[src/rtl/sprite_renderer.sv]
// sprite_renderer
//
// Pixel-side sprite compositor. For each pixel from the VGA timing generator
// it decides which sprite (if any) covers the pixel and produces its colour.
// Sprite rectangles are copied into shadow registers only on new_frame_i, so
// game logic can move sprites at any time without tearing the picture.
// The pipeline is two registered stages; the sync and visible signals are
// delayed by the same two cycles so they stay aligned with rgb_o.
//
// Ports:
//   clk_i            pixel clock
//   rst_i            synchronous active-high reset
//   x_i, y_i         current pixel column / row
//   visible_i        pixel lies in the active area
//   hsync_i, vsync_i active-low syncs from the timing generator
//   new_frame_i      one-cycle pulse at the start of vertical blanking
//   spr_x_pos_i      per-sprite left edge (inclusive)
//   spr_y_pos_i      per-sprite top edge (inclusive)
//   spr_right_i      per-sprite right edge (exclusive)
//   spr_bottom_i     per-sprite bottom edge (exclusive)
//   rgb_o            pixel colour, valid two cycles after the pixel input
//   hsync_o, vsync_o, visible_o  inputs delayed by two cycles

module sprite_renderer #(
    parameter int N_SPRITES    = 3,
    parameter int COLOR_W      = 12,
    parameter int X_POS_W      = 10,
    parameter int Y_POS_W      = 10,
    parameter int SCREEN_H_RES = 640,
    parameter logic [N_SPRITES-1:0][COLOR_W-1:0] SPRITE_COLORS = {12'hFFF, 12'hF00, 12'h0F0},
    parameter logic [COLOR_W-1:0] NET_COLOR = 12'h888,
    parameter logic [COLOR_W-1:0] BG_COLOR  = 12'h000,
    parameter int NET_X        = SCREEN_H_RES / 2 - 1
) (
    input  logic                              clk_i,
    input  logic                              rst_i,
    input  logic [X_POS_W-1:0]                x_i,
    input  logic [Y_POS_W-1:0]                y_i,
    input  logic                              visible_i,
    input  logic                              hsync_i,
    input  logic                              vsync_i,
    input  logic                              new_frame_i,
    input  logic [N_SPRITES-1:0][X_POS_W-1:0] spr_x_pos_i,
    input  logic [N_SPRITES-1:0][Y_POS_W-1:0] spr_y_pos_i,
    input  logic [N_SPRITES-1:0][X_POS_W-1:0] spr_right_i,
    input  logic [N_SPRITES-1:0][Y_POS_W-1:0] spr_bottom_i,
    output logic [COLOR_W-1:0]                rgb_o,
    output logic                              hsync_o,
    output logic                              vsync_o,
    output logic                              visible_o
);

    localparam logic [X_POS_W-1:0] NET_X_LO = X_POS_W'(NET_X);
    localparam logic [X_POS_W-1:0] NET_X_HI = X_POS_W'(NET_X + 1);

    // Shadow copy of the sprite rectangles used for the whole frame
    logic [N_SPRITES-1:0][X_POS_W-1:0] shadow_x_pos_q,  shadow_x_pos_d;
    logic [N_SPRITES-1:0][Y_POS_W-1:0] shadow_y_pos_q,  shadow_y_pos_d;
    logic [N_SPRITES-1:0][X_POS_W-1:0] shadow_right_q,  shadow_right_d;
    logic [N_SPRITES-1:0][Y_POS_W-1:0] shadow_bottom_q, shadow_bottom_d;

    // Stage 1: per-sprite hit bits, net bit and delayed timing signals
    logic [N_SPRITES-1:0] hit_q,      hit_d;
    logic                 net_q,      net_d;
    logic                 visible1_q, visible1_d;
    logic                 hsync1_q,   hsync1_d;
    logic                 vsync1_q,   vsync1_d;

    // Stage 2: registered outputs
    logic [COLOR_W-1:0]   rgb_q,      rgb_d;
    logic                 hsync2_q,   hsync2_d;
    logic                 vsync2_q,   vsync2_d;
    logic                 visible2_q, visible2_d;

    // Shadow load: the stage-1 comparison below reads the _q values, so a
    // pixel presented together with new_frame_i still sees the old frame.
    always_comb begin
        shadow_x_pos_d  = shadow_x_pos_q;
        shadow_y_pos_d  = shadow_y_pos_q;
        shadow_right_d  = shadow_right_q;
        shadow_bottom_d = shadow_bottom_q;
        if (new_frame_i) begin
            shadow_x_pos_d  = spr_x_pos_i;
            shadow_y_pos_d  = spr_y_pos_i;
            shadow_right_d  = spr_right_i;
            shadow_bottom_d = spr_bottom_i;
        end
    end

    // Stage 1: rectangle test with exclusive right/bottom edges. A rectangle
    // whose right/bottom is not beyond its x/y position can never satisfy
    // both halves of a test, so empty sprites need no special case.
    always_comb begin
        hit_d = '0;
        for (int k = 0; k < N_SPRITES; k++) begin
            hit_d[k] = (shadow_x_pos_q[k] <= x_i) && (x_i < shadow_right_q[k]) &&
                       (shadow_y_pos_q[k] <= y_i) && (y_i < shadow_bottom_q[k]);
        end
        // Dashed centre net: 2 pixels wide, 8 rows on / 8 rows off
        net_d      = ((x_i == NET_X_LO) || (x_i == NET_X_HI)) && !y_i[3];
        visible1_d = visible_i;
        hsync1_d   = hsync_i;
        vsync1_d   = vsync_i;
    end

    // Stage 2: colour priority. The loop runs from the highest index down so
    // the lowest-index hit is assigned last and wins; sprites override the
    // net, and blanking overrides everything.
    always_comb begin
        rgb_d = net_q ? NET_COLOR : BG_COLOR;
        for (int k = N_SPRITES - 1; k >= 0; k--) begin
            if (hit_q[k]) begin
                rgb_d = SPRITE_COLORS[k];
            end
        end
        if (!visible1_q) begin
            rgb_d = '0;
        end
        hsync2_d   = hsync1_q;
        vsync2_d   = vsync1_q;
        visible2_d = visible1_q;
    end

    // All state registers; reset puts the syncs in their inactive (high)
    // level and blanks the picture in both stages.
    always_ff @(posedge clk_i) begin
        if (rst_i) begin
            shadow_x_pos_q  <= '0;
            shadow_y_pos_q  <= '0;
            shadow_right_q  <= '0;
            shadow_bottom_q <= '0;
            hit_q           <= '0;
            net_q           <= 1'b0;
            visible1_q      <= 1'b0;
            hsync1_q        <= 1'b1;
            vsync1_q        <= 1'b1;
            rgb_q           <= '0;
            hsync2_q        <= 1'b1;
            vsync2_q        <= 1'b1;
            visible2_q      <= 1'b0;
        end else begin
            shadow_x_pos_q  <= shadow_x_pos_d;
            shadow_y_pos_q  <= shadow_y_pos_d;
            shadow_right_q  <= shadow_right_d;
            shadow_bottom_q <= shadow_bottom_d;
            hit_q           <= hit_d;
            net_q           <= net_d;
            visible1_q      <= visible1_d;
            hsync1_q        <= hsync1_d;
            vsync1_q        <= vsync1_d;
            rgb_q           <= rgb_d;
            hsync2_q        <= hsync2_d;
            vsync2_q        <= vsync2_d;
            visible2_q      <= visible2_d;
        end
    end

    assign rgb_o     = rgb_q;
    assign hsync_o   = hsync2_q;
    assign vsync_o   = vsync2_q;
    assign visible_o = visible2_q;

endmodule

[config.mk]
export PLATFORM = asap7
export DESIGN_NAME = sprite_renderer
export DESIGN_NICKNAME = d
export VERILOG_FILES = /design/src/rtl/sprite_renderer.sv
export SDC_FILE = /design/constraint.sdc
export NUM_CORES = 1
export LEC_CHECK = 0
export BUFFER_PORTS_ARGS = -buffer_cell BUFx4_ASAP7_75t_R
export CORE_UTILIZATION = 40
export CORNER = BC
export DETAILED_ROUTE_END_ITERATION = 8
export PLACE_DENSITY = 0.59
export SLEW_MARGIN = 15
export SYNTH_ARGS = -nofsm -noshare
export SYNTH_HDL_FRONTEND = slang
export SYNTH_SLANG_ARGS = --single-unit
[constraint.sdc]
# times in ps, capacitances in fF
create_clock -name clk_i -period 440 [get_ports clk_i]
set_clock_uncertainty 15 [all_clocks]
set_input_delay 132 -clock clk_i [delete_from_list [all_inputs] [get_ports clk_i]]
set_output_delay 132 -clock clk_i [all_outputs]
set_load 1 [all_outputs]
# ---- Word level (Yosys, flattened, before mapping)
# Cells that the tools add are included.
dict set report totals {
  ff_bits 142
  input_bits 146
  output_inout_bits 15
  wordCells 57
}
dict set report op_classes {
  n_lt_le_gt_ge 12
  eq_ne 2
  bitwise_logic 1
  n_reduce_logical 15
  mux 4
}
# operator n
set op_table {}
lappend op_table {{<= comparator 10 bit} 6}
lappend op_table {{less-than comparator 10 bit} 6}
lappend op_table {{two-way mux 12 bit} 3}
lappend op_table {{== test 10 x 9 -> 1 bit (second input constant)} 2}
lappend op_table {{logical AND 1 bit} 10}
lappend op_table {{two-way mux 8 bit} 1}
lappend op_table {{OR reduction 4 bit} 1}
lappend op_table {{OR reduction 3 bit} 1}
lappend op_table {{OR reduction 2 bit} 1}
lappend op_table {{logical NOT 1 bit} 1}
lappend op_table {{logical OR 1 bit} 1}
lappend op_table {{inverter 1 bit} 1}

# ---- Longest topological paths before layout
# Gate-level depths: netlist (run 1).
dict set report logic_depth {
  depth_word 4
  ltp_mapped 8
  depth_no_buf 6
}

# ---- Worst setup path before layout (run 1)
# OpenSTA, ideal clock, no wires.
dict set report synth_path {
  kind {input -> register}
  start {input x_i[8]}
  end {register hit_q[1]}
  path_buffers 1
  t_required_ps 409.7
  path_stages 7
  t_arrival_ps 277.7
  setup_slack_ps 132.0
  setup_time_ps 15.3
  path_cell_list {BUFx4f -> XNOR2x2 -> OR5x1 -> OR3x1 -> OR3x1 -> AOI22x1 -> AND3x1}
}
dict set report synth_via {
  elab_chain_len 4
  elab_cells_between_ends 5
  cone_classes {order compare (2); reduce/logical (3)}
}
# item line
set synth_lines {}
lappend synth_lines {{start: declaration} 37} ;# input logic [X_POS_W-1:0] x_i,
lappend synth_lines {{<= comparator 10 bit or less-than comparator 10 bit (tied branches)} 96} ;# hit_d[k] = (shadow_x_pos_q[k] <= x_i) && (x_i < shadow_right_q[k]) &&
lappend synth_lines {{logical AND 1 bit * (2 in a row)} 96}
lappend synth_lines {{logical AND 1 bit *} 97} ;# (shadow_y_pos_q[k] <= y_i) && (y_i < shadow_bottom_q[k]);
lappend synth_lines {{end signal: assignment} 146} ;# hit_q <= hit_d;
lappend synth_lines {{end: declaration} 63} ;# logic [N_SPRITES-1:0] hit_q, hit_d;
# Mark *: on every way between the ends. The rest lies on a longest branch, timed or not.
# A chain may end at the register's enable or synchronous reset.

==> results of run 1 <==
[per-layer routing]
| layer | track usage, % | vias up | part of all wire [%] |
|---|---|---|---|
| M1 | - | 3117 | - |
| M2 | 19.9 | 4305 | 42 |
| M3 | 16.2 | 386 | 46 |
| M4 | 3.46 | 96 | 8.3 |
| M5 | 2.76 | 0 | 4.5 |
| M6 | 0 | 0 | 0 |
| M7 | 0 | - | 0 |
[sequential cells by signal, indices dropped and copies added (netlist names)]
name	flops
hit_q	3
hsync1_q	1
hsync_o	1
net_q	1
rgb_o	6
shadow_bottom_q	30
shadow_right_q	30
shadow_x_pos_q	30
shadow_y_pos_q	30
visible1_q	1
visible_o	1
vsync1_q	1
vsync_o	1
[final timing paths]
| check | start | end | slack (ps) | cells after the start |
|---|---|---|---|---|
| worst max-delay path | rgb_o[2] | rgb_o[1] | 165 | 2 |
| worst min-delay path | hsync1_q | hsync_o | 13 | 1 |
| worst min register to register | hsync1_q | hsync_o | 13 | 1 |
| worst max register to register | shadow_y_pos_q[18] | hit_q[1] | 220 | 6 |
[cells in the final DEF (no fill, tap or decap), types with 15 or more instances in the layout]
cell,synthesis,routed
AO21x1,22,22
OR4x1,23,23
BUFx4,0,161
OA22x2,16,16
XNOR2x2,38,38
OR2x2,15,15
OA211x2,153,153
BUFx10,0,16
DFFHQNx1,136,136
OR3x1,27,27
INVx1,26,24
NAND2x1,136,136
MAJx2,17,17
XOR2x2,21,21
AND2x2,33,33
[worst max-delay path, stage by stage, from the launching register on]
cell	delay [ps]
DFFHQNx1	36
INVx1	10
BUFx4	20
[final cells by class]
type	count	area [µm²]	share of cell area (%)
multi-input cells	573	63.8	48.3
clock inverters	7	1.15	0.872
flip-flops and latches	136	39.7	30.0
repair buffers	168	17.3	13.1
well taps	122	3.56	2.69
inverters	26	1.18	0.894
clock buffers	25	5.41	4.10
[stage by stage]
stage                     instances  area (µm²)  worst slack, ps
after floorplan                 807         110              132
after global placement         1025         125              106
after detailed placement       1025         125              104
after CTS                      1057         132              163
after global routing           1057         132              158
final                          1057         132              165
[logic make-up after synthesis]
| group | count (synthesis) |
|---|---|
| AO/OA/AOI/OAI | 227 |
| XOR/XNOR | 64 |
| adder cells (fa/ha/maj) | 17 |
| buffers and inverters | 98 |
| flip-flops | 136 |
| AND/OR/NAND/NOR | 265 |
[power by group through the flow]
stage | combinational [W] | clock [W] | sequential [W]
after global routing | 0.000278 | 0.000596 | 0.000535
final | 0.000266 | 0.000575 | 0.000533
after detailed placement | 0.000266 | 0 | 0.000547
after CTS | 0.000267 | 0.000581 | 0.000534
after global placement | 0.000266 | 0 | 0.000546
after floorplan | 0.000208 | 0 | 0.000540
==> results.py, run 1 <==
metrics = {
    "yosys": {
        "simple_logic_cell_fraction_of_the_synthesized_area_pct": 21.9,
        "number_of_instances_in_the_synthesized_netlist": 807,
        "avg_inst_size_synth_um2": 0.136,
        "yosysWarningCount": 1,
        "synth_sequential_area_ratio_pct": 36.0,
        "yosys.area.top_type_share_pct": 36.0,
        "synthXorXnorAreaFrac_pct": 9.39,
        "combinational_family_with_the_most_area_after_synthesis": "compound AO/OA/AOI/OAI gates",
        "yosysUniqueCellTypes": 35,
        "async_flop_share_pct": 0,
        "post_synth_most_frequent_cells": "OA211x2 (153), DFFHQNx1 (136), NAND2x1 (136), BUFx2 (64), XNOR2x2 (38)",
        "synthesis.nets": 953,
        "post_synth_fa_ha_maj_area_fraction_pct": 2.03,
        "synth_compound_area_share_pct": 24.6,
        "synthMostInstantiatedCell": "OA211x2",
        "synth_ff_type": "DFFHQNx1",
        "mappedNetlistArea_um2": 110,
        "postSynthRegisterBits": 136,
        "synth_largest_area_cell": "DFFHQNx1",
        "netlist_top_cells_area": "DFFHQNx1 (36%), OA211x2 (16%), NAND2x1 (11%), XNOR2x2 (5.5%), BUFx2 (4.2%)",
    },
    "clocking": {
        "clock_tree.root_cell": "BUFx4",
        "tritoncts": "built",
        "clock_sink_count": 136,
        "ctsResizeCount": 0,
        "path_clk_slew_ps": 13,
        "postCtsHoldBufs": 0,
        "clock_tree.htree_level_count": 4,
        "post-cts-setup-buffer-count": 0,
        "cts_made_buffers": 17,
        "buffer_levels_on_the_longest_clock_path": 2,
        "clock_latency_ps": 64,
    },
    "floorplanning": {
        "floorplan.die_area_um2": 346,
        "floorplan.initialDensity_pct": 40.4,
        "total_core_area_um2": 272,
        "die_w_um": 18.6,
        "pin_count": 161,
        "die_height_um": 18.6,
        "std_cell_rows": 61,
    },
    "finish": {
        "postLayoutCoreUtil_pct": 48.5,
        "design.final.nets": 1068,
        "layout-area-overhead-vs-synth_pct": 20.0,
        "filler_cell_count": 1413,
        "drive_gt1_share_pct": 54.2,
        "n_antenna_cell": 0,
    },
    "routing": {
        "total_routed_length_mm": 2.44,
        "first_iter_violations": 230,
        "detailroute.via_count": 7904,
        "routed-wl-m4_um": 203,
        "m3_wirelength_mm": 1.11,
        "drcViolationCount": 0,
        "drtAntennaViolNets": 0,
        "drt-vias-per-instance": 7.48,
        "routed_length_on_m2_mm": 1.02,
        "detailed_route_wire_length_per_cell_um": 2.31,
        "drt-pass1-iter-count": 4,
    },
    "pwr": {
        "combinationalPowerShare_pct": 19.4,
        "share_clk_of_total_power_pct": 41.8,
        "p_total_w": 0.00137,
        "netSwitchingPower_w": 0.000349,
        "power.internal_w": 0.00102,
        "power-per-cell-area_nw_per_um2": 10400,
        "power.static_leakage_nw": 88.2,
        "vdd_ir_drop_max_mv": 5.14,
        "switching_part_of_the_total_power_pct": 25.4,
        "seqPwrFrac_pct": 38.8,
    },
    "outcome": {
        "run_status": "complete, no violations",
    },
    "setup_path": {
        "crit_path_end_kind": "output pin",
        "critPathMaxFanout": 3,
        "setup.worst_path.class": "flip-flop to output pin",
        "worstSetupStartpointType": "flip-flop",
        "cp_data_required_time_ps": 293,
        "arrival_ps": 128,
    },
    "global_route": {
        "grt_overflow": 0,
        "first_global_vias": 7219,
        "grt_max_degree": 83,
        "grt_pass1_wl_mm": 3.75,
        "globalRouteTotalUtil_pct": 8.61,
    },
    "timing": {
        "timing.final.crit_period_ps": 275,
        "timing.slew.headroom_pct": 65.3,
        "grt_setup_unrepaired": "no",
        "fmax_mhz": 3630,
        "setup_viol": 0,
        "finalCritPeriodShare_pct": 62.6,
        "finalHoldViolCount": 0,
        "fin_setup_tns_ps": 0,
        "slew_viol_final": 0,
        "final.hold.worst_slack_ps": 13.2,
        "worst_pin_slew_ps": 111,
    },
    "placed_design": {
        "numPortBuffers": 160,
        "place.detailed.hpwl_mm": 1.81,
        "place.gp.congestion": 0.553,
    },
    "hold_path": {
        "hold_class": "flip-flop to flip-flop",
    },
    "job": {
        "timing.max_cap.violations": 0,
    },
}
No activity file was read; power rests on OpenSTA's default activity.
==> run 2: changes to the inputs <==
ABC_AREA = 1   (was default)
PLACE_DENSITY = 0.58   (was 0.59)
clock period = 275 ps   (was 440 ps; I/O delays follow)
==> results.py, run 2 <==
metrics = {
    "outcome": {
        "run_status": "complete, no violations",
    },
    "setup_path": {
        "setup.worst_path.class": "flip-flop to output pin",
        "crit_buf_inv": 2,
        "arrival_ps": 129,
        "crit_path_end_kind": "output pin",
        "critPathMaxStageDelay_ps": 36,
        "cell_class_contributing_the_biggest_share_of_worst_path_delay": "flip-flops",
        "worstSetupStartpointType": "flip-flop",
        "timing.critical_path.cells": "INVx1 > BUFx4",
        "critPathMaxFanout": 3,
        "cp_data_required_time_ps": 178,
        "slowest_stage": "DFFHQNx1",
    },
    "clocking": {
        "postCtsHoldBufs": 0,
        "clock_tree.root_cell": "BUFx4",
        "post-cts-setup-buffer-count": 0,
        "clock_latency_ps": 66,
        "path_clk_slew_ps": 14,
        "cts_made_buffers": 17,
        "tritoncts": "built",
        "clock_sink_count": 136,
        "buffer_levels_on_the_longest_clock_path": 2,
        "clock_tree.htree_level_count": 4,
        "ctsResizeCount": 0,
    },
    "yosys": {
        "netlist_top_cells_area": "DFFHQNx1 (31%), NAND2x1 (13%), OA21x2 (8.3%), OA211x2 (6.9%), XNOR2x2 (6.0%)",
        "post_synth_most_frequent_cells": "NAND2x1 (184), DFFHQNx1 (136), OA21x2 (102), INVx1 (90), OA211x2 (75)",
        "postSynthRegisterBits": 136,
        "mappedNetlistArea_um2": 126,
        "yosys.area.top_type_share_pct": 31.4,
        "synth_sequential_area_ratio_pct": 31.4,
        "number_of_instances_in_the_synthesized_netlist": 988,
        "avg_inst_size_synth_um2": 0.128,
        "async_flop_share_pct": 0,
        "yosysWarningCount": 1,
        "synthMostInstantiatedCell": "NAND2x1",
        "yosysUniqueCellTypes": 36,
        "synth_ff_type": "DFFHQNx1",
        "synth_largest_area_cell": "DFFHQNx1",
        "synthesis.nets": 1134,
    },
    "global_route": {
        "first_global_vias": 7917,
        "globalRouteTotalUtil_pct": 8.69,
        "grt_max_degree": 51,
        "grt_pass1_wl_mm": 4.22,
        "grt_overflow": 0,
    },
    "routing": {
        "drcViolationCount": 0,
        "detailed_route_wire_length_per_cell_um": 2.19,
        "drtAntennaViolNets": 0,
        "drt-pass1-iter-count": 3,
        "drt-vias-per-instance": 6.88,
        "first_iter_violations": 165,
        "detailroute.via_count": 8589,
        "total_routed_length_mm": 2.73,
    },
    "floorplanning": {
        "die_height_um": 19.8,
        "std_cell_rows": 65,
        "die_w_um": 19.8,
        "pin_count": 161,
        "total_core_area_um2": 311,
        "floorplan.die_area_um2": 390,
        "floorplan.initialDensity_pct": 40.6,
    },
    "pwr": {
        "power.static_leakage_nw": 96.0,
        "vdd_ir_drop_max_mv": 5.05,
        "power-per-cell-area_nw_per_um2": 15200,
    },
    "placed_design": {
        "dp.cells": 1217,
        "place.detailed.hpwl_mm": 2.10,
        "numPortBuffers": 160,
        "place.gp.congestion": 0.553,
    },
    "timing": {
        "finalHoldViolCount": 0,
        "timing.slew.headroom_pct": 66.6,
        "timing.final.crit_period_ps": 227,
        "worst_pin_slew_ps": 107,
        "fmax_mhz": 4420,
        "grt_setup_unrepaired": "no",
        "setup_viol": 0,
        "fin_setup_tns_ps": 0,
        "finalCritPeriodShare_pct": 82.4,
        "slew_viol_final": 0,
    },
    "hold_path": {
        "hold_class": "flip-flop to flip-flop",
    },
    "finish": {
        "layout.cells.most_common": "NAND2x1",
        "drive_gt1_share_pct": 44.5,
        "layout-area-overhead-vs-synth_pct": 16.6,
        "filler_cell_count": 1652,
        "layout_common_cells": "NAND2x1 (184), BUFx4 (161), DFFHQNx1 (136), OA21x2 (102), INVx1 (89)",
        "finish.cell_count_without_fillers": 1249,
        "n_antenna_cell": 0,
        "design.final.nets": 1252,
    },
    "job": {
        "timing.max_cap.violations": 0,
    },
}
## run 2: where the power goes
group | internal [W] | switching [W]
logic | 0.000285 | 0.000245
clock network | 0.000527 | 0.000325
registers | 0.000796 | 0.0000577
total | 0.00161 | 0.000628
## run 2: final cells by class
| class | instances | area (µm²) | share of cell area (%) |
|---|---|---|---|
| Sequential cell | 136 | 39.7 | 26.9 |
| Inverter | 91 | 4.02 | 2.73 |
| Tap cell | 130 | 3.79 | 2.58 |
| Multi-Input combinational cell | 689 | 75.8 | 51.5 |
| Clock inverter | 7 | 0.598 | 0.406 |
| Timing Repair Buffer | 171 | 18.2 | 12.4 |
| Clock buffer | 25 | 5.04 | 3.43 |
## run 2: through the flow
stage	hold slack (ps)	instance area, µm²	setup slack, ps	power (W)	util [%]
after floorplan	15.4	126	54.4	0.00130	-
after CTS	16.0	147	46.7	0.00225	47.3
final	15.8	147	48.5	0.00224	47.3
after detailed placement	15.8	142	28.1	0.00140	45.5
after global placement	15.6	142	29.9	0.00141	45.5
after global routing	16.4	147	41.7	0.00230	47.3
## run 2: worst reg2reg max path, stage by stage (launching register included)
cell and delay, ps:
DFFHQNx1 52, XNOR2x2 29, NOR2x2 11, NAND2x2 14, NOR2x1 12, NAND2x1 11
OAI21x1 12, NAND2x1 11, NOR3x1 9
## run 2: cell families after synthesis
kind of cell / count (synthesis) / synth area share (%)
AOI/OAI and AO/OA: 280 / 25.2
xor gates and xnor gates: 65 / 8.27
adders and majority gates: 15 / 1.56
buffers and inverters: 163 / 8.48
DFF: 136 / 31.4
and+or+nand+nor: 329 / 25.1
## run 2: routing by layer
| layer | part of all wire [%] | track usage [%] | routed length [µm] | up-vias |
|---|---|---|---|---|
| M4 | 8.6 | 3.25 | 236 | 89 |
| M5 | 3.6 | 2.42 | 98 | 0 |
| M2 | 48 | 23.0 | 1310 | 4630 |
| M1 | - | - | - | 3490 |
| M7 | 0 | 0 | 0 | - |
| M6 | 0 | 0 | 0 | 0 |
| M3 | 40 | 14.3 | 1090 | 380 |
## run 2: final timing paths
check | startpoint | endpoint | slack [ps] | depth (start not counted)
worst max-delay path | rgb_o[10] | rgb_o[9] | 48 | 2
worst min-delay path | vsync1_q | vsync_o | 16 | 1
worst max register to register | shadow_y_pos_q[19] | hit_q[1] | 91 | 8
worst min register to register | vsync1_q | vsync_o | 16 | 1
